The PDK used here is IHP SG13G2 with a modified .lib file: the timing, capacitance and power values were changed, while the .lef, .gds and wire RC files are unchanged. All results below are for the modified .lib, and differ from what the original PDK gives.

$ cat config.mk
export PLATFORM = ihp-sg13g2
export DESIGN_NAME = sensor_conditioner
export DESIGN_NICKNAME = d
export VERILOG_FILES = /design/src/rtl/pov_pkg.sv /design/src/rtl/sensor_debounce.sv /design/src/rtl/sensor_conditioner.sv
export SDC_FILE = /design/constraint.sdc
export NUM_CORES = 1
export LEC_CHECK = 0
export BUFFER_PORTS_ARGS = -buffer_cell sg13g2_buf_4
export CAP_MARGIN = 0
export CORE_UTILIZATION = 52
export DETAILED_ROUTE_END_ITERATION = 8
export LIB_FILES = /design/modified/sg13g2_stdcell_typ_1p20V_25C.lib
export PLACE_DENSITY = 0.79
export RECOVER_POWER = 50
export SLEW_MARGIN = 5
export SYNTH_ARGS = -nofsm -noshare
export SYNTH_HDL_FRONTEND = slang
export SYNTH_SLANG_ARGS = --single-unit
$ cat constraint.sdc
create_clock -name clk -period 1.7 [get_ports clk]
set_input_delay 0.34 -clock clk [delete_from_list [all_inputs] [get_ports clk]]
set_output_delay 0.34 -clock clk [all_outputs]
set_load 0.01 [all_outputs]
$ cat src/rtl/pov_pkg.sv
// Shared types and default parameters for the POV display rotation-sensor front end.
package pov_pkg;

    typedef enum logic [1:0] {
        WAIT_FIRST = 2'd0,
        ARMED      = 2'd1,
        RUN        = 2'd2,
        STALL      = 2'd3
    } sensor_state_t;

    localparam int unsigned SENSOR_DEBOUNCE_DEF = 16;
    localparam int unsigned SENSOR_CNT_W_DEF    = 32;
    localparam int unsigned SENSOR_TIMEOUT_DEF  = 50_000_000;

endpackage

$ cat src/rtl/sensor_debounce.sv
// Two-flop synchroniser plus debounce counter for the raw hall-sensor pin.
// rise_c flags the cycle whose clock edge will take clean from 0 to 1.
module sensor_debounce
    import pov_pkg::*;
#(
    parameter int unsigned DEBOUNCE_CYCLES = SENSOR_DEBOUNCE_DEF
) (
    input  logic clk,
    input  logic reset,
    input  logic raw,
    output logic clean,
    output logic rise_c
);

    localparam int unsigned DB_W = $clog2(DEBOUNCE_CYCLES);
    localparam logic [DB_W-1:0] DB_MAX = DB_W'(DEBOUNCE_CYCLES - 1);

    logic            sync1_q, sync1_d;
    logic            sync_q,  sync_d;
    logic [DB_W-1:0] db_cnt_q, db_cnt_d;
    logic            clean_q, clean_d;

    always_ff @(posedge clk or posedge reset) begin
        if (reset) begin
            sync1_q  <= 1'b0;
            sync_q   <= 1'b0;
            db_cnt_q <= '0;
            clean_q  <= 1'b0;
        end else begin
            sync1_q  <= sync1_d;
            sync_q   <= sync_d;
            db_cnt_q <= db_cnt_d;
            clean_q  <= clean_d;
        end
    end

    // clean only follows sync_q after DEBOUNCE_CYCLES consecutive disagreeing samples
    always_comb begin
        sync1_d  = raw;
        sync_d   = sync1_q;
        db_cnt_d = db_cnt_q;
        clean_d  = clean_q;
        if (sync_q == clean_q) begin
            db_cnt_d = '0;
        end else if (db_cnt_q == DB_MAX) begin
            clean_d  = sync_q;
            db_cnt_d = '0;
        end else begin
            db_cnt_d = db_cnt_q + DB_W'(1);
        end
    end

    assign clean  = clean_q;
    assign rise_c = clean_d & ~clean_q;

endmodule

$ cat src/rtl/sensor_conditioner.sv
// Rotation-sensor conditioner: debounced level, revolution pulse, period and stall flag.
// Define SENSOR_PERIOD_AVG_EN to report the mean of the last two measurements.
module sensor_conditioner
    import pov_pkg::*;
#(
    parameter int unsigned DEBOUNCE_CYCLES = SENSOR_DEBOUNCE_DEF,
    parameter int unsigned CNT_W           = SENSOR_CNT_W_DEF,
    parameter int unsigned TIMEOUT_CYCLES  = SENSOR_TIMEOUT_DEF
) (
    input  logic             clk,
    input  logic             reset,
    input  logic             sensor_raw,
    output logic             sensor_clean,
    output logic             rev_pulse,
    output logic [CNT_W-1:0] period,
    output logic             period_valid,
    output logic             stalled
);

    localparam logic [CNT_W-1:0] PER_MAX = CNT_W'(TIMEOUT_CYCLES - 1);

    logic rise_c;

    sensor_debounce #(
        .DEBOUNCE_CYCLES(DEBOUNCE_CYCLES)
    ) u_debounce (
        .clk   (clk),
        .reset (reset),
        .raw   (sensor_raw),
        .clean (sensor_clean),
        .rise_c(rise_c)
    );

    sensor_state_t    state_q, state_d;
    logic             rev_pulse_q, rev_pulse_d;
    logic [CNT_W-1:0] per_cnt_q, per_cnt_d;
    logic [CNT_W-1:0] period_q, period_d;
    logic             period_valid_q, period_valid_d;
    logic             stalled_q, stalled_d;
    logic [CNT_W-1:0] meas_c;
    logic             timeout_c;
`ifdef SENSOR_PERIOD_AVG_EN
    logic [CNT_W-1:0] prev_q, prev_d;
    logic [CNT_W:0]   avg_sum_c;
`endif

    always_ff @(posedge clk or posedge reset) begin
        if (reset) begin
            state_q        <= WAIT_FIRST;
            rev_pulse_q    <= 1'b0;
            per_cnt_q      <= '0;
            period_q       <= '0;
            period_valid_q <= 1'b0;
            stalled_q      <= 1'b0;
`ifdef SENSOR_PERIOD_AVG_EN
            prev_q         <= '0;
`endif
        end else begin
            state_q        <= state_d;
            rev_pulse_q    <= rev_pulse_d;
            per_cnt_q      <= per_cnt_d;
            period_q       <= period_d;
            period_valid_q <= period_valid_d;
            stalled_q      <= stalled_d;
`ifdef SENSOR_PERIOD_AVG_EN
            prev_q         <= prev_d;
`endif
        end
    end

    // per_cnt saturates at PER_MAX, so meas_c never exceeds TIMEOUT_CYCLES
    always_comb begin
        rev_pulse_d = rise_c;
        meas_c      = per_cnt_q + CNT_W'(1);
        timeout_c   = (per_cnt_q == PER_MAX);
        if (rev_pulse_q) begin
            per_cnt_d = '0;
        end else if (timeout_c) begin
            per_cnt_d = per_cnt_q;
        end else begin
            per_cnt_d = meas_c;
        end
    end

`ifdef SENSOR_PERIOD_AVG_EN
    assign avg_sum_c = {1'b0, meas_c} + {1'b0, prev_q};
`endif

    // Revolution FSM; a pulse coinciding with timeout takes priority over the stall
    always_comb begin
        state_d        = state_q;
        period_d       = period_q;
        period_valid_d = period_valid_q;
        stalled_d      = stalled_q;
`ifdef SENSOR_PERIOD_AVG_EN
        prev_d         = prev_q;
`endif
        case (state_q)
            WAIT_FIRST: begin
                if (rev_pulse_q) begin
                    state_d = ARMED;
`ifdef SENSOR_PERIOD_AVG_EN
                    prev_d  = '0;
`endif
                end
            end
            ARMED: begin
                if (rev_pulse_q) begin
                    state_d        = RUN;
`ifdef SENSOR_PERIOD_AVG_EN
                    prev_d         = meas_c;
`else
                    period_d       = meas_c;
                    period_valid_d = 1'b1;
`endif
                end else if (timeout_c) begin
                    state_d        = STALL;
                    stalled_d      = 1'b1;
                    period_valid_d = 1'b0;
                end
            end
            RUN: begin
                if (rev_pulse_q) begin
`ifdef SENSOR_PERIOD_AVG_EN
                    period_d       = avg_sum_c[CNT_W:1];
                    prev_d         = meas_c;
                    period_valid_d = 1'b1;
`else
                    period_d       = meas_c;
`endif
                end else if (timeout_c) begin
                    state_d        = STALL;
                    stalled_d      = 1'b1;
                    period_valid_d = 1'b0;
                end
            end
            STALL: begin
                if (rev_pulse_q) begin
                    state_d   = ARMED;
                    stalled_d = 1'b0;
`ifdef SENSOR_PERIOD_AVG_EN
                    prev_d    = '0;
`endif
                end
            end
            default: begin
                state_d = WAIT_FIRST;
            end
        endcase
    end

    assign rev_pulse    = rev_pulse_q;
    assign period       = period_q;
    assign period_valid = period_valid_q;
    assign stalled      = stalled_q;

endmodule

$ cat ihp-sg13g2_excerpts/config.mk
# Some lines of ihp-sg13g2/config.mk
# The design's config.mk overrides what is set with ?=.
export DONT_USE_CELLS += \
sg13g2_lgcp_1 \
sg13g2_sighold \
sg13g2_slgcp_1 \
sg13g2_dfrbp_2
export IO_PLACER_V ?= Metal2
export IO_PLACER_H ?= Metal3
export MIN_ROUTING_LAYER    ?= Metal2
export MAX_ROUTING_LAYER    ?= Metal5
$ cat ihp-sg13g2_excerpts/tech.lef
# Some lines of ihp-sg13g2/lef/sg13g2_tech.lef
LAYER Metal1
  TYPE ROUTING ;
  DIRECTION HORIZONTAL ;
  PITCH 0.42 ;
  WIDTH 0.16 ;
END Metal1
LAYER Metal2
  TYPE ROUTING ;
  DIRECTION VERTICAL ;
  PITCH 0.48 ;
  WIDTH 0.20 ;
END Metal2
LAYER Metal3
  TYPE ROUTING ;
  DIRECTION HORIZONTAL ;
  PITCH 0.42 ;
  WIDTH 0.20 ;
END Metal3
LAYER Metal4
  TYPE ROUTING ;
  DIRECTION VERTICAL ;
  PITCH 0.48 ;
  WIDTH 0.20 ;
END Metal4
LAYER Metal5
  TYPE ROUTING ;
  DIRECTION HORIZONTAL ;
  PITCH 0.42 ;
  WIDTH 0.20 ;
END Metal5
# Some lines of ihp-sg13g2/lef/sg13g2_stdcell.lef
SITE CoreSite
  CLASS CORE ;
  SIZE 0.48 BY 3.78 ;
END CoreSite
$ cat ihp-sg13g2_excerpts/setRC.tcl
# Some lines of ihp-sg13g2/setRC.tcl
# Resistance in kohm and capacitance in pF, per um of wire. Final timing uses extracted values instead.
set_layer_rc -layer Metal2 -resistance 2.53519E-03 -capacitance 1.69121E-04
set_layer_rc -layer Metal3 -resistance 1.54329E-03 -capacitance 1.82832E-04
set_layer_rc -layer Metal4 -resistance 6.31424E-04 -capacitance 1.66454E-04
set_layer_rc -layer Metal5 -resistance 6.84051E-04 -capacitance 8.57431E-05
set_wire_rc -signal -resistance 2.07259E-03 -capacitance 1.73072E-04
set_wire_rc -clock -resistance 2.48603E-03 -capacitance 1.44812E-04
$ cat ihp-sg13g2_excerpts/modified/cells.lib
/* modified .lib (not the original values) */
/* An excerpt, not the whole library; the values are the modified ones that the flow read. It holds,
   for a selection of cell families, the type with the most total area after synthesis of the first
   run. Some cells of the worst setup path after layout of the first run are included. Some of that
   path's arcs have their delay table, with only the index points near the path's slews and loads.
   Of an arc's conditions, only those that set its delay on the path are kept. The other tables are
   samples, cut to their first index points. Other cells, attributes and tables are omitted. */
/* /design/modified/sg13g2_stdcell_typ_1p20V_25C.lib (modified) */
library (sg13g2_stdcell_typ_1p20V_25C) {
  delay_model : table_lookup;
  capacitive_load_unit (1,pf);
  leakage_power_unit : "1pW";
  time_unit : "1ns";
  voltage_unit : "1V";
  input_threshold_pct_fall : 50;
  input_threshold_pct_rise : 50;
  nom_voltage : 1.2;
  output_threshold_pct_fall : 50;
  output_threshold_pct_rise : 50;
  slew_lower_threshold_pct_fall : 20;
  slew_lower_threshold_pct_rise : 20;
  slew_upper_threshold_pct_fall : 80;
  slew_upper_threshold_pct_rise : 80;
  power_lut_template (POWER_7x7ds1) {
    variable_1 : input_transition_time;
    variable_2 : total_output_net_capacitance;
  }
  lu_table_template (TIMING_DELAY_7x7ds1) {
    variable_1 : input_net_transition;
    variable_2 : total_output_net_capacitance;
  }
  power_lut_template (passive_POWER_7x1ds1) {
    variable_1 : input_transition_time;
  }
  cell (sg13g2_a21oi_1) {
    area : 9.072;
    cell_leakage_power : 75.5548;
    pin (Y) {
      direction : "output";
      function : "!((A1*A2)+B1)";
      timing () {
        related_pin : "A1";
        timing_sense : negative_unate;
        timing_type : combinational;
        cell_rise (TIMING_DELAY_7x7ds1) {
          index_1 ("0.0186, 0.0966, 0.174");
          index_2 ("0.001, 0.0234, 0.039");
          values ( \
            "0.0258006, 0.0982867, 0.147805", \
            "0.0399563, 0.116139, 0.16589", \
            "0.0477051, 0.131149, 0.181533" \
          );
        }
      }
    }
    pin (A1) {
      direction : "input";
      capacitance : 0.00337559;
    }
    pin (A2) {
      direction : "input";
      capacitance : 0.00341543;
    }
    pin (B1) {
      direction : "input";
      capacitance : 0.00322368;
    }
  }
  cell (sg13g2_and4_1) {
    area : 14.5152;
    cell_leakage_power : 135.199;
    pin (X) {
      direction : "output";
      function : "(A*B*C*D)";
      timing () {
        related_pin : "A";
        timing_sense : positive_unate;
        timing_type : combinational;
        cell_rise (TIMING_DELAY_7x7ds1) {
          index_1 ("0.0186, 0.0966");
          index_2 ("0.001, 0.0234, 0.039");
          values ( \
            "0.0819238, 0.141588, 0.174397", \
            "0.103579, 0.163737, 0.196488" \
          );
        }
      }
    }
    pin (A) {
      direction : "input";
      capacitance : 0.00232237;
    }
    pin (B) {
      direction : "input";
      capacitance : 0.00244587;
    }
    pin (C) {
      direction : "input";
      capacitance : 0.00244137;
    }
    pin (D) {
      direction : "input";
      capacitance : 0.00244917;
    }
  }
  cell (sg13g2_buf_1) {
    area : 7.2576;
    cell_leakage_power : 90.4599;
    pin (X) {
      direction : "output";
      function : "A";
      timing () {
        related_pin : "A";
        timing_sense : positive_unate;
        timing_type : combinational;
        cell_rise (TIMING_DELAY_7x7ds1) {
          index_1 ("0.174, 0.3294, 0.6408");
          index_2 ("0.0234, 0.039");
          values ( \
            "0.124669, 0.15647", \
            "0.147974, 0.179716", \
            "0.181776, 0.213245" \
          );
        }
      }
    }
    pin (A) {
      direction : "input";
      capacitance : 0.00233129;
    }
  }
  cell (sg13g2_dfrbpq_1) {
    area : 48.9888;
    cell_leakage_power : 234.837;
    pin (Q) {
      direction : "output";
      function : "IQ";
      timing () {
        related_pin : "CLK";
        timing_sense : non_unate;
        timing_type : rising_edge;
        cell_rise (TIMING_DELAY_7x7ds1) {
          index_1 ("0.0186, 0.0966");
          index_2 ("0.0234, 0.039");
          values ( \
            "0.117425, 0.140382", \
            "0.137642, 0.160661" \
          );
        }
      }
    }
    pin (CLK) {
      direction : "input";
      capacitance : 0.00329592;
      internal_power () {
        rise_power (passive_POWER_7x1ds1) {
          index_1 ("0.0186, 0.0966");
          values ( \
            "0.00883744, 0.0085284" \
          );
        }
      }
    }
    pin (D) {
      direction : "input";
      capacitance : 0.00168935;
    }
    pin (RESET_B) {
      direction : "input";
      capacitance : 0.00605313;
    }
    ff (IQ,IQN) {
      clear : "RESET_B'";
      clocked_on : "CLK";
      next_state : "D";
    }
  }
  cell (sg13g2_inv_1) {
    area : 5.4432;
    cell_leakage_power : 51.0326;
    pin (Y) {
      direction : "output";
      function : "!(A)";
      timing () {
        related_pin : "A";
        timing_sense : negative_unate;
        timing_type : combinational;
        cell_rise (TIMING_DELAY_7x7ds1) {
          index_1 ("0.0186, 0.0966");
          index_2 ("0.001, 0.0234");
          values ( \
            "0.01748, 0.0721624", \
            "0.0338584, 0.108272" \
          );
        }
      }
    }
    pin (A) {
      direction : "input";
      capacitance : 0.00243733;
    }
  }
  cell (sg13g2_nand2_1) {
    area : 7.2576;
    cell_leakage_power : 66.6214;
    pin (Y) {
      direction : "output";
      function : "!(A*B)";
      internal_power () {
        related_pin : "B";
        rise_power (POWER_7x7ds1) {
          index_1 ("0.0186, 0.0966");
          index_2 ("0.001, 0.0234");
          values ( \
            "0.00186061, 0.00200133", \
            "0.0017151, 0.00187149" \
          );
        }
      }
    }
    pin (A) {
      direction : "input";
      capacitance : 0.0023376;
    }
    pin (B) {
      direction : "input";
      capacitance : 0.00241228;
    }
  }
  cell (sg13g2_nand3_1) {
    area : 9.072;
    pin (Y) {
      direction : "output";
      function : "!(A*B*C)";
      timing () {
        related_pin : "A";
        timing_sense : negative_unate;
        timing_type : combinational;
        cell_fall (TIMING_DELAY_7x7ds1) {
          index_1 ("0.0186, 0.0966, 0.174");
          index_2 ("0.001, 0.0234");
          values ( \
            "0.0272364, 0.111751", \
            "0.0430408, 0.13459", \
            "0.0530926, 0.156444" \
          );
        }
      }
    }
    pin (A) {
      direction : "input";
      capacitance : 0.00233261;
    }
    pin (B) {
      direction : "input";
      capacitance : 0.00243769;
    }
    pin (C) {
      direction : "input";
      capacitance : 0.00241313;
    }
  }
  cell (sg13g2_nor2_1) {
    area : 7.2576;
    cell_leakage_power : 40.6325;
    pin (Y) {
      direction : "output";
      function : "!(A+B)";
    }
    pin (A) {
      direction : "input";
      capacitance : 0.00288865;
    }
    pin (B) {
      direction : "input";
      capacitance : 0.00277311;
    }
  }
  cell (sg13g2_nor3_1) {
    area : 9.072;
    pin (Y) {
      direction : "output";
      function : "!(A+B+C)";
      timing () {
        related_pin : "A";
        timing_sense : negative_unate;
        timing_type : combinational;
        cell_rise (TIMING_DELAY_7x7ds1) {
          index_1 ("0.0966, 0.174, 0.3294");
          index_2 ("0.001, 0.0234");
          values ( \
            "0.081872, 0.242387", \
            "0.0942968, 0.259746", \
            "0.110903, 0.291216" \
          );
        }
      }
    }
    pin (A) {
      direction : "input";
      capacitance : 0.00286043;
    }
    pin (B) {
      direction : "input";
      capacitance : 0.00287115;
    }
    pin (C) {
      direction : "input";
      capacitance : 0.00275382;
    }
  }
  cell (sg13g2_o21ai_1) {
    area : 9.072;
    cell_leakage_power : 65.8528;
    pin (Y) {
      direction : "output";
      function : "!((A1+A2)*B1)";
      timing () {
        related_pin : "A1";
        timing_sense : negative_unate;
        timing_type : combinational;
        cell_rise (TIMING_DELAY_7x7ds1) {
          index_1 ("0.0186, 0.0966, 0.174");
          index_2 ("0.001, 0.0234");
          values ( \
            "0.0360944, 0.120759", \
            "0.0514881, 0.138257", \
            "0.0614974, 0.153233" \
          );
        }
      }
      internal_power () {
        related_pin : "B1";
        rise_power (POWER_7x7ds1) {
          index_1 ("0.0186, 0.0966");
          index_2 ("0.001, 0.0234");
          values ( \
            "0.00103568, 0.00134975", \
            "0.000941892, 0.00120541" \
          );
        }
      }
    }
    pin (A1) {
      direction : "input";
      capacitance : 0.00313554;
    }
    pin (A2) {
      direction : "input";
      capacitance : 0.00310676;
    }
    pin (B1) {
      direction : "input";
      capacitance : 0.00298496;
    }
  }
  cell (sg13g2_or4_1) {
    area : 14.5152;
    cell_leakage_power : 109.216;
    pin (X) {
      direction : "output";
      function : "(A+B+C+D)";
      timing () {
        related_pin : "A";
        timing_sense : positive_unate;
        timing_type : combinational;
        cell_rise (TIMING_DELAY_7x7ds1) {
          index_1 ("0.0186, 0.0966, 0.174");
          index_2 ("0.001, 0.0234, 0.039");
          values ( \
            "0.043232, 0.0878022, 0.116081", \
            "0.0708032, 0.115276, 0.143564", \
            "0.0898554, 0.135118, 0.163303" \
          );
        }
      }
    }
    pin (A) {
      direction : "input";
      capacitance : 0.00219967;
    }
    pin (B) {
      direction : "input";
      capacitance : 0.00212258;
    }
    pin (C) {
      direction : "input";
      capacitance : 0.00209473;
    }
    pin (D) {
      direction : "input";
      capacitance : 0.00202495;
    }
  }
  cell (sg13g2_xor2_1) {
    area : 14.5152;
    cell_leakage_power : 114.587;
    pin (X) {
      direction : "output";
      function : "(A^B)";
      timing () {
        related_pin : "B";
        timing_sense : positive_unate;
        timing_type : combinational;
        when : "!A";
        cell_fall (TIMING_DELAY_7x7ds1) {
          index_1 ("0.0966, 0.174, 0.3294");
          index_2 ("0.001, 0.0234");
          values ( \
            "0.0964731, 0.150099", \
            "0.114752, 0.169728", \
            "0.140668, 0.198326" \
          );
        }
      }
    }
    pin (A) {
      direction : "input";
      capacitance : 0.00488348;
    }
    pin (B) {
      direction : "input";
      capacitance : 0.00436527;
    }
  }
}
(results with the modified .lib)
* Use of the excerpt's cells after synthesis of the first run
Cells by type:
- dfrbpq_1 | count 76, total area 3723.1 um^2
- nand2_1 | count 48, total area 348.4 um^2
- o21ai_1 | count 36, total area 326.6 um^2
- xor2_1 | count 21, total area 304.8 um^2
- nor2_1 | count 35, total area 254.0 um^2
- nand3_1 | count 14, total area 127.0 um^2
- a21oi_1 | count 11, total area 99.8 um^2
- buf_1 | count 10, total area 72.6 um^2
- and4_1 | count 4, total area 58.1 um^2
- nor3_1 | count 6, total area 54.4 um^2
- inv_1 | count 8, total area 43.5 um^2
- or4_1 | count 2, total area 29.0 um^2
- types not in the excerpt (13) | count 46, total area 578.8 um^2
- all cells | count 317, total area 6020.2 um^2

* Slew, load and delay along the final worst setup path of the first run
Loads are pin plus wire capacitance. Wire resistance can move a delay away from a plain table lookup.
Launch: kind register to register, clock arrival at the launching flip-flop 0.2358 ns
Arcs:
- dfrbpq_1 | arc CLK->Q, transitions rise->rise, input wire delay 0.0000 ns, input transition 0.0228 ns, output load 0.0288 pF, arc delay 0.1263 ns, arrival at the output 0.3621 ns
- nand4_1 | arc B->Y, transitions rise->fall, input wire delay 0.0003 ns, input transition 0.0650 ns, output load 0.0150 pF, arc delay 0.1238 ns, arrival at the output 0.4861 ns
- nor3_1 | arc A->Y, transitions fall->rise, input wire delay 0.0002 ns, input transition 0.1199 ns, output load 0.0210 pF, arc delay 0.2300 ns, arrival at the output 0.7163 ns
- buf_1 | arc A->X, transitions rise->rise, input wire delay 0.0002 ns, input transition 0.2334 ns, output load 0.0280 pF, arc delay 0.1427 ns, arrival at the output 0.8592 ns
- nand3_1 | arc A->Y, transitions rise->fall, input wire delay 0.0006 ns, input transition 0.0886 ns, output load 0.0224 pF, arc delay 0.1280 ns, arrival at the output 0.9878 ns
- xor2_1 | arc B->X, transitions fall->fall, input wire delay 0.0004 ns, input transition 0.1428 ns, output load 0.0066 pF, arc delay 0.1210 ns, arrival at the output 1.1091 ns
- o21ai_1 | arc A1->Y, transitions fall->rise, input wire delay 0.0000 ns, input transition 0.0657 ns, output load 0.0027 pF, arc delay 0.0519 ns, arrival at the output 1.1610 ns
At the end point: arrival time 1.1611 ns, data required time 1.8709 ns, slack 0.7098 ns

(results with the modified .lib)
==> summary.md, run 1 <==
| Metric | Value |
|---|---|
| Initial DRC count | 119 |
| Most common cell after layout, fill and taps aside | dfrbpq_1 |
| Final Non-Filler Cells | 393 |
| Top-area cell type share of the netlist area | 61.8% |
| Setup Buffers After CTS | 0 |
| Fin. Hold Viols | 0 |
| Critical path's top delay family | simple AND/OR/NAND/NOR gates |
| Post-synthesis register bit count | 76 |
| Seq pwr share | 63.7% |
| Dpl cells | 372 |
| Die width | 143 um |
| Sw frac | 18.0% |
| PwrDens | 440 nW/um^2 |
| Min Tclk post-route | 0.990 ns |
| Root Buffer | buf_4 |
| Max cap viols | 0 |
| Cell taking the most area after synthesis | dfrbpq_1 |
| Initial antenna violation count | 0 |
| Area contributors post-synth | dfrbpq_1 62%, nand2_1 5.8%, o21ai_1 5.4%, xor2_1 5.1%, nor2_1 4.2% |
| Largest net degree at the start of global routing | 17 |
| VDD IR max | 5.28 mV |
| Site Rows | 28 |
| Area Growth Syn to Fin | 18.3% |
| Highest-delay cell along the critical path | nor3_1 |
| Setup ws final | 0.710 ns |
| Number of slew-limit violations in the final report | 0 |
| Area of the core | 11300 um^2 |
| Well Taps | 0 |
| Critical path origin | per_cnt_q[0]$_DFFE_PP0P_ |
| Die area | 20300 um^2 |
| Remaining global-route overflow | 0 |
| Detail Route Antenna Nets | 0 |
| Crit-path cells | nand4_1 -> nor3_1 -> buf_1 -> nand3_1 -> xor2_1 -> o21ai_1 |
| Hold crit path type | reg -> reg |
| CTS tree | done |
| CTS HTree Levels | 4 |
| Period utilisation layout | 58.2% |
| Critical path endpoint category | flop |
| Cell leakage power | 237 nW |
| First-pass GRT wire length | 15.6 mm |
| Num ports | 39 |
| Cell variety after synth | 25 |
| Number of port buffers | 38 |
| Buf+Inv Stages, Crit Path | 1 |
| Data required, critical path | 1.87 ns |
| Max stage delay on crit path | 0.23 ns |
| CP startpoint kind | flop |
| Clock sinks | 76 |
| Arrival @ worst endpoint | 1.16 ns |
| Via Count | 2437 |
| Worst Tran Pin Value | 0.281 ns |
| Syn_nets | 320 |
| Drt pass-1 iters | 4 |
| CTS Buffer Depth | 2 |
| Worst r2r dst | period[28]$_DFFE_PP0P_ |
| F_max | 1.01 GHz |
| Count of cells resized by post-cts repair | 0 |
| TNS Setup | 0 ns |
| Critical Path Fanout Max | 7 |
| Clock network power share | 34.1% |
| Register area share after synthesis | 61.8% |
| Commonest non-fill, non-tap cells in the layout | 76 x dfrbpq_1, 48 x nand2_1, 41 x buf_4 |
| Max-fanout violation count | 1 |
| Mapped cell area | 6020 um^2 |
| Rel. slew slack | 88.8% |
| Synth Warn # | 1 |
| Clock latency on the worst-skew pair | 0.24 ns |
| Vias in the first global route | 2537 |
| Vias per std cell | 6.20 |
| GR Util All Layers | 6.92% |
| RSZ-0062 raised after global routing | no |
| Internal power | 2.57 mW |
| Reg2reg path depth | 6 |
| Share of cells above drive strength 1 | 15.0% |
| WS Path Type | reg -> reg |
| R2r setup slk | 0.71 ns |
| Power, Total | 3.13 mW |
| CTS clk-pin slew, worst paths | 0.02 ns |
| Run status | finished with violations |
| Final antenna diode count | 0 |
| Worst r2r src | per_cnt_q[0]$_DFFE_PP0P_ |
| Nets | 394 |
| Sw Pwr | 0.563 mW |
| Post-Route WL | 9.47 mm |
| RePlAce Congestion | 0.473 |
| Setup Viol. Count Final | 0 |
| Stages on the worst setup path | 6 |
| Post-DP HPWL | 7.32 mm |
| Synth Area per Inst | 19.0 um^2 |
| Height of the die | 143 um |
| Place WS | 0.732 ns |
| Starting Density | 53.1% |
| CP Capture Point | period[28]$_DFFE_PP0P_ |
| Worst Skew | 0.00411 ns |
| Post-Syn Instances | 317 |
| DRC viols | 0 |
| Total clock buffers created by CTS | 17 |
| Combinational Power Share | 2.2% |
| Hold buffer count at cts | 0 |
| Per-cell routed wire length | 24.1 um |
| Failing checks | fanout limit |
-- through the flow --
step	hold WS, ns	util, %	instance area (um^2)
global route	0.110	62.8	7120
detailed placement	0.0995	58.9	6670
CTS	0.106	62.8	7120
floorplan	0.0965	-	6020
global placement	0.0996	58.9	6670
finish	0.105	62.8	7120
-- power by group through the flow --
stage	combinational, mW	sequential, mW	clock [mW]
6_report	0.0697	1.99	1.07
5_1_grt	0.0800	2.00	1.16
4_1_cts	0.0711	1.99	1.08
3_5_place_dp	0.0706	2.01	0
3_3_place_gp	0.0678	2.01	0
2_1_floorplan	0.0472	2.01	0
-- state kept, by name, indices dropped and copies added, names as in the netlist --
signal and cells:
period_valid 1, u_debounce.clean 1, stalled 1, u_debounce.db_cnt_q 4, u_debounce.sync_q 1, per_cnt_q 32
state_q 2, period 32, rev_pulse 1, u_debounce.sync1_q 1
-- metal layers --
layer / GRT usage, % / vias up / routed length, um
Metal5: 0 / - / 0
Metal3: 10.8 / 38 / 4060
Metal4: 0.0692 / 0 / 133
Metal1: - / 1289 / -
Metal2: 17.7 / 1110 / 5270
-- cell usage after synthesis --
master,count
dfrbpq_1,76
nand2_1,48
o21ai_1,36
nor2_1,35
xor2_1,21
nand3_1,14
xnor2_1,14
nand4_1,12
a21oi_1,11
buf_1,10
inv_1,8
nor3_1,6
and2_1,4
and4_1,4
nor4_1,4
and3_1,3
or3_1,2
or4_1,2
a21o_1,1
buf_2,1
buf_4,1
buf_8,1
nand2_2,1
nor4_2,1
or2_1,1
-- area by class of cell --
cell class	count	area (um^2)
clock buffers	21	450
inverters	8	43.5
flip-flops and latches	76	3720
repair buffers	68	769
fillers	565	4210
multi-input cells	220	2130
-- kinds of logic after synthesis --
| logic type | after synthesis | synth area share, % |
|---|---|---|
| compound gates | 48 | 7.29 |
| xor+xnor | 35 | 8.44 |
| buf+inv | 21 | 2.71 |
| flops | 76 | 61.8 |
| simple gates | 137 | 19.7 |
-- how the worst min path moves through the flow --
stage	cells past startpoint	endpoint	start
6_report	0	u_debounce.sync_q$_DFF_PP0_	u_debounce.sync1_q$_DFF_PP0_
3_5_place_dp	0	u_debounce.sync_q$_DFF_PP0_	u_debounce.sync1_q$_DFF_PP0_
4_1_cts	0	u_debounce.sync_q$_DFF_PP0_	u_debounce.sync1_q$_DFF_PP0_
5_1_grt	0	u_debounce.sync_q$_DFF_PP0_	u_debounce.sync1_q$_DFF_PP0_
3_3_place_gp	0	u_debounce.sync_q$_DFF_PP0_	u_debounce.sync1_q$_DFF_PP0_
2_1_floorplan	0	u_debounce.sync_q$_DFF_PP0_	u_debounce.sync1_q$_DFF_PP0_
No activity file was read; power rests on OpenSTA's default activity.
==> inputs of run 2 (changes only) <==
--- a/config.mk
+++ b/config.mk
@@ -7,7 +7,7 @@
 export LEC_CHECK = 0
 export BUFFER_PORTS_ARGS = -buffer_cell sg13g2_buf_4
 export CAP_MARGIN = 0
-export CORE_UTILIZATION = 52
+export CORE_UTILIZATION = 55
 export DETAILED_ROUTE_END_ITERATION = 8
 export LIB_FILES = /design/modified/sg13g2_stdcell_typ_1p20V_25C.lib
 export PLACE_DENSITY = 0.79
==> constraint.sdc (replaced) <==
create_clock -name clk -period 0.96 [get_ports clk]
set_input_delay 0.192 -clock clk [delete_from_list [all_inputs] [get_ports clk]]
set_output_delay 0.192 -clock clk [all_outputs]
set_load 0.01 [all_outputs]
(results with the modified .lib)
==> run 2 against run 1 <==
  * Count of clock-buffer cells in the layout unchanged
  * Clock power grew 78%
  * Critical path depth decreased by 1
  * Die area decreased by 4.1%
  * The run still ends with fanout limit unresolved
  * Cell count is 1.8% higher
  * Clock skew decreased by 0.0011 ns
  * Via count fell by 2.1%
  * Sequential power grew 78%
==> summary.md, run 2 (synthesis gave the netlist of run 1 again) <==
| Metric | Value |
|---|---|
| Run status | finished with violations |
| Failing checks | fanout limit |
| Commonest non-fill, non-tap cells in the layout | 76 x dfrbpq_1, 48 x nand2_1, 36 x o21ai_1 |
| Metal3 Wirelength | 4.08 mm (+0.34%) |
| Place WS | 0.105 ns (-0.627 ns) |
| Clock latency on the worst-skew pair | 0.24 ns (about the same) |
| CTS tree | done |
| Per-cell routed wire length | 23.6 um (-2.1%) |
| Data required, critical path | 1.13 ns (-0.74 ns) |
| Metal2 WL | 5.29 mm (+0.42%) |
| Sw frac | 18.1% (+0.18 points) |
| Largest net degree at the start of global routing | 17 (unchanged) |
| Remaining global-route overflow | 0 (unchanged) |
| Via Count | 2386 (-2.1%) |
| CTS clk-pin slew, worst paths | 0.02 ns (about the same) |
| Final antenna diode count | 0 (unchanged) |
| Root Buffer | buf_4 |
| Max-fanout violation count | 1 (unchanged) |
| Multi-input logic area | 2130 um^2 (unchanged) |
| Reg2reg path depth | 5 (-1) |
| Detail Route Antenna Nets | 0 (unchanged) |
| F_max | 1.14 GHz (+13%) |
| Fin. Hold Viols | 0 (unchanged) |
| Area of the core | 10600 um^2 (-6.2%) |
| Rel. slew slack | 90.4% (+1.6 points) |
| CTS Buffer Depth | 2 (unchanged) |
| Vias per std cell | 5.97 (-3.8%) |
| RePlAce Congestion | 0.470 (-0.66%) |
| Clock network power share | 34.2% (about the same) |
| Min Tclk post-route | 0.876 ns (-0.114 ns) |
| Number of slew-limit violations in the final report | 0 (unchanged) |
| CTS HTree Levels | 4 (unchanged) |
| Setup Buffers After CTS | 0 (unchanged) |
| Final Non-Filler Cells | 400 (+1.8%) |
| Period utilisation layout | 91.2% (+33 points) |
| Hold buffer count at cts | 0 (unchanged) |
| Cell leakage power | 199 nW (-16%) |
| Num ports | 39 (unchanged) |
| Arrival @ worst endpoint | 1.05 ns (-0.11 ns) |
| DRC viols | 0 (unchanged) |
| Max cap viols | 0 (unchanged) |
| Clock sinks | 76 (unchanged) |
| Worst Skew | 0.00305 ns (-0.00106 ns) |
| Worst Tran Pin Value | 0.240 ns (-0.0404 ns) |
| Sw Pwr | 1.01 mW (+79%) |
| PwrDens | 775 nW/um^2 (+76%) |
| Setup Viol. Count Final | 0 (unchanged) |
| Seq pwr share | 63.6% (about the same) |
| Nets | 401 (+1.8%) |
| Share of cells above drive strength 1 | 13.5% (-1.5 points) |
| Post-Route WL | 9.44 mm (-0.34%) |
| Post-DP HPWL | 7.23 mm (-1.2%) |
| Critical Path Fanout Max | 5 (-2) |
| Fillers | 501 (-11%) |
| Die area | 19500 um^2 (-4.1%) |
| Register area | 3720 um^2 (unchanged) |
| Well Taps | 0 (unchanged) |
| RSZ-0062 raised after global routing | no |
| Uppermost layer routed | Metal4 |
| WS Path Type | reg -> reg |
| Height of the die | 140 um (-2.1%) |
| First-pass GRT wire length | 15.5 mm (-0.28%) |
| Initial DRC count | 168 (+41%) |
| GR Util All Layers | 7.08% (+0.16 points) |
| CP startpoint kind | flop |
| Worst hold path depth | 0 (unchanged) |
| TNS Setup | 0 ns (unchanged) |
| Drt pass-1 iters | 4 (unchanged) |
| Die width | 140 um (-2.1%) |
| Hold crit path type | reg -> reg |
| DP Area | 6740 um^2 (+0.98%) |
| Critical path endpoint category | flop |
| Worst hold slack | 0.103 ns (-0.00244 ns) |
| Final Cell Area | 7170 um^2 (+0.74%) |
| Site Rows | 27 (-3.6%) |
| Initial antenna violation count | 0 (unchanged) |
| Combinational Power Share | 2.2% (about the same) |
| Most common cell after layout, fill and taps aside | dfrbpq_1 |
| Count of cells resized by post-cts repair | 0 (unchanged) |
| VDD IR max | 10.1 mV (+92%) |
| Setup ws final | 0.0843 ns (-0.626 ns) |
| Internal power | 4.55 mW (+77%) |
| WL Metal4 | 65 um (-51%) |
| Dpl cells | 378 (+1.6%) |
| Total clock buffers created by CTS | 17 (unchanged) |
| Vias in the first global route | 2496 (-1.6%) |
| Number of port buffers | 38 (unchanged) |
| Area Growth Syn to Fin | 19.1% |
| Starting Density | 56.6% (+3.5 points) |
==> run 2: cell types whose count changed in the layout (fill, tap and decap cells not counted), sizes merged <==
cell and change:
buf -1, dlygate4sd2 +7, dlygate4sd3 +1
==> run 2: path summary, 6_finish.rpt <==
path | from | endpoint | slack (ns)
min in group asynchronous | reset | period[3]$_DFFE_PP0P_ | 0.25
worst min-delay path | u_debounce.sync1_q$_DFF_PP0_ | u_debounce.sync_q$_DFF_PP0_ | 0.10
max in group asynchronous | reset | u_debounce.db_cnt_q[1]$_DFF_PP0_ | 0.34
worst max-delay path | per_cnt_q[20]$_DFFE_PP0P_ | period[28]$_DFFE_PP0P_ | 0.08
worst max register to register | per_cnt_q[20]$_DFFE_PP0P_ | period[28]$_DFFE_PP0P_ | 0.08
worst min register to register | u_debounce.sync1_q$_DFF_PP0_ | u_debounce.sync_q$_DFF_PP0_ | 0.10
==> run 2: power groups by stage <==
stage | Combinational (mW) | Clock (mW) | Sequential (mW)
detailed placement | 0.123 | 0 | 3.56
global placement | 0.121 | 0 | 3.55
CTS | 0.125 | 1.93 | 3.53
finish | 0.122 | 1.90 | 3.54
floorplan | 0.0836 | 0 | 3.55
global route | 0.139 | 2.07 | 3.54
==> run 2: per-stage QoR <==
step	total power, mW	utilization [%]
floorplan	3.63	-
global placement	3.67	63.4
detailed placement	3.68	63.4
CTS	5.59	67.6
global route	5.75	67.5
finish	5.56	67.5
==> run 2: final cells by class <==
class,count,area share [%]
Timing Repair Buffer,75,11.5
Inverter,8,0.607
Clock buffer,21,6.27
Multi-Input combinational cell,220,29.7
Sequential cell,76,51.9
==> run 2: critical path: stages, from the launching register on <==
cell,delay (ns)
dfrbpq_1,0.11
nand3_1,0.10
nor4_1,0.24
nand3_1,0.17
xor2_1,0.13
o21ai_1,0.06
==> run 2: per-layer routing <==
metal	vias up	GRT usage, %
Metal1	1311	-
Metal2	1057	18.0
Metal3	18	11.1
Metal4	0	0
Metal5	-	0
==> inputs of run 3 (changes only) <==
--- a/config.mk
+++ b/config.mk
@@ -5,7 +5,7 @@
 export SDC_FILE = /design/constraint.sdc
 export NUM_CORES = 1
 export LEC_CHECK = 0
-export BUFFER_PORTS_ARGS = -buffer_cell sg13g2_buf_4
+export BUFFER_PORTS_ARGS = -buffer_cell sg13g2_buf_2
 export CAP_MARGIN = 0
 export CORE_UTILIZATION = 55
 export DETAILED_ROUTE_END_ITERATION = 8
(results with the modified .lib)
==> run 3 against run 2 <==
  * The flow still finishes with violations (fanout limit)
  * Clock power hardly changed
  * Via count is 1.5% higher
  * Power shrank 0.29%
  * Die area unchanged
  * Non-clock buffer count fell by 2
  * Worst setup slack improved by 0.019 ns
  * Global-route usage fell by 0.14 points
  * Sequential share of layout area up 1.6 points
  * Critical path depth rose by 2
  * Clock skew is 0.00070 ns lower
  * Register-to-register slack better by 0.02 ns
  * Critical path type unchanged
  * Largest cell class unchanged
  * Largest power group unchanged
==> summary.md, run 3 (synthesis gave the netlist of run 1 again) <==
| Metric | Value |
|---|---|
| Run status | finished with violations |
| Failing checks | fanout limit |
| Area Growth Syn to Fin | 15.6% |
| Die area | 19500 um^2 (unchanged) |
| Worst r2r src | per_cnt_q[0]$_DFFE_PP0P_ |
| F_max | 1.17 GHz (+2.2%) |
| Dpl cells | 376 (-0.53%) |
| Final Non-Filler Cells | 398 (-0.50%) |
| Worst hold path depth | 0 (unchanged) |
| Setup Buffers After CTS | 0 (unchanged) |
| Total clock buffers created by CTS | 17 (unchanged) |
| DRC viols | 0 (unchanged) |
| Area of the core | 10600 um^2 (unchanged) |
| Largest net degree at the start of global routing | 17 (unchanged) |
| Vias per std cell | 6.08 (+2.0%) |
| Via Count | 2421 (+1.5%) |
| WS Path Type | reg -> reg |
| Worst Skew | 0.00236 ns (-0.000696 ns) |
| CTS tree | done |
| Multi-input logic area | 2140 um^2 (+0.51%) |
| R2r setup slk | 0.10 ns (+0.02 ns) |
| Commonest non-fill, non-tap cells in the layout | 76 x dfrbpq_1, 48 x nand2_1, 41 x buf_1 |
| Drt pass-1 iters | 4 (unchanged) |
| VDD IR max | 9.55 mV (-5.9%) |
| First-pass GRT wire length | 15.2 mm (-2.1%) |
| Die width | 140 um (unchanged) |
| CTS Buffer Depth | 2 (unchanged) |
| Num ports | 39 (unchanged) |
| Initial antenna violation count | 0 (unchanged) |
| Final antenna diode count | 0 (unchanged) |
| Register area | 3720 um^2 (unchanged) |
| Worst hold slack | 0.104 ns (+0.00148 ns) |
| Reg2reg path depth | 7 (+2) |
| Height of the die | 140 um (unchanged) |
| GR Util All Layers | 6.94% (-0.14 points) |
| Cell leakage power | 207 nW (+4.2%) |
| PwrDens | 797 nW/um^2 (+2.8%) |
| CP startpoint kind | flop |
| Worst r2r dst | period[21]$_DFFE_PP0P_ |
| Most common cell after layout, fill and taps aside | dfrbpq_1 |
| RePlAce Congestion | 0.470 (about the same) |
| Per-cell routed wire length | 23.3 um (-1.1%) |
| Well Taps | 0 (unchanged) |
| Critical path endpoint category | flop |
| Clock sinks | 76 (unchanged) |
| Rel. slew slack | 91.4% (+0.93 points) |
| Share of cells above drive strength 1 | 13.8% (+0.32 points) |
| Max-fanout violation count | 1 (unchanged) |
| Setup Viol. Count Final | 0 (unchanged) |
| Arrival @ worst endpoint | 1.03 ns (-0.02 ns) |
| CTS clk-pin slew, worst paths | 0.02 ns (about the same) |
| Min Tclk post-route | 0.857 ns (-0.0187 ns) |
| Number of slew-limit violations in the final report | 0 (unchanged) |
| Root Buffer | buf_4 |
| Period utilisation layout | 89.3% (-2.0 points) |
| Data required, critical path | 1.13 ns (about the same) |
| Remaining global-route overflow | 0 (unchanged) |
| Vias in the first global route | 2518 (+0.88%) |
| TNS Setup | 0 ns (unchanged) |
| Worst Tran Pin Value | 0.217 ns (-0.0234 ns) |
| Critical Path Fanout Max | 8 (+3) |
| Clock latency on the worst-skew pair | 0.24 ns (about the same) |
| Initial DRC count | 173 (+3.0%) |
| Max cap viols | 0 (unchanged) |
| Starting Density | 56.6% (unchanged) |
| Detail Route Antenna Nets | 0 (unchanged) |
| Fillers | 505 (+0.80%) |
| Min-delay src | u_debounce.sync1_q$_DFF_PP0_ |
| Hold Path End | u_debounce.sync_q$_DFF_PP0_ |
| Site Rows | 27 (unchanged) |
| Post-DP HPWL | 7.14 mm (-1.2%) |
| Post-Route WL | 9.28 mm (-1.6%) |
| Fin. Hold Viols | 0 (unchanged) |
| CTS HTree Levels | 4 (unchanged) |
| Hold crit path type | reg -> reg |
| Nets | 399 (-0.50%) |
| Number of port buffers | 38 (unchanged) |
| RSZ-0062 raised after global routing | no |
[run 3: how the worst max path moves through the flow]
stage	from	end	slack [ns]	cells past startpoint
after CTS	per_cnt_q[21]$_DFFE_PP0P_	per_cnt_q[28]$_DFFE_PP0P_	0.09	5
after floorplan	reset	per_cnt_q[0]$_DFFE_PP0P_	0.05	1
after detailed placement	per_cnt_q[21]$_DFFE_PP0P_	per_cnt_q[28]$_DFFE_PP0P_	0.09	5
after global placement	per_cnt_q[0]$_DFFE_PP0P_	period[28]$_DFFE_PP0P_	0.14	6
after global routing	per_cnt_q[0]$_DFFE_PP0P_	per_cnt_q[28]$_DFFE_PP0P_	0.03	6
final	per_cnt_q[0]$_DFFE_PP0P_	period[21]$_DFFE_PP0P_	0.10	7
[run 3: layout make-up]
type / instances / area share (%)
Timing Repair Buffer: 73 / 8.56
Inverter: 8 / 0.626
Sequential cell: 76 / 53.5
Clock buffer: 21 / 6.47
Multi-Input combinational cell: 220 / 30.8
[run 3: timing repair]
| item | in CTS | in global routing |
|---|---|---|
| endpoints found under the setup margin | 0 | 2 |
| resized for setup | 0 | 1 |
| hold buffers | 0 | 1 |
| endpoints found under the hold margin | 0 | 1 |
[run 3: where the power goes]
part / internal, mW / switching (mW)
clock: 1.02 / 0.867
sequential: 3.50 / 0.0408
combinational: 0.0349 / 0.0863
total: 4.55 / 0.994
[run 3: worst max-delay path, stage by stage, from the launching register on]
cell      delay [ns]
dfrbpq_1        0.12
nand4_1         0.13
nor3_1          0.10
buf_1           0.12
buf_1           0.09
nand4_1         0.07
xor2_1          0.10
o21ai_1         0.06
[run 3: per-stage QoR]
| step | setup slack (ns) | power [mW] | area (um^2) | utilization [%] |
|---|---|---|---|---|
| detailed placement | 0.0937 | 3.68 | 6520 | 61.4 |
| global placement | 0.139 | 3.68 | 6520 | 61.4 |
| floorplan | 0.0461 | 3.63 | 6020 | - |
| finish | 0.103 | 5.54 | 6960 | 65.4 |
| CTS | 0.0865 | 5.58 | 6970 | 65.6 |
| global route | 0.0328 | 5.73 | 6960 | 65.4 |
[run 3: per-layer routing]
layer   GRT usage (%)  routed length (um)
Metal4              0                 121
Metal3           10.4                3950
Metal2           18.3                5210
Metal5              0                   0
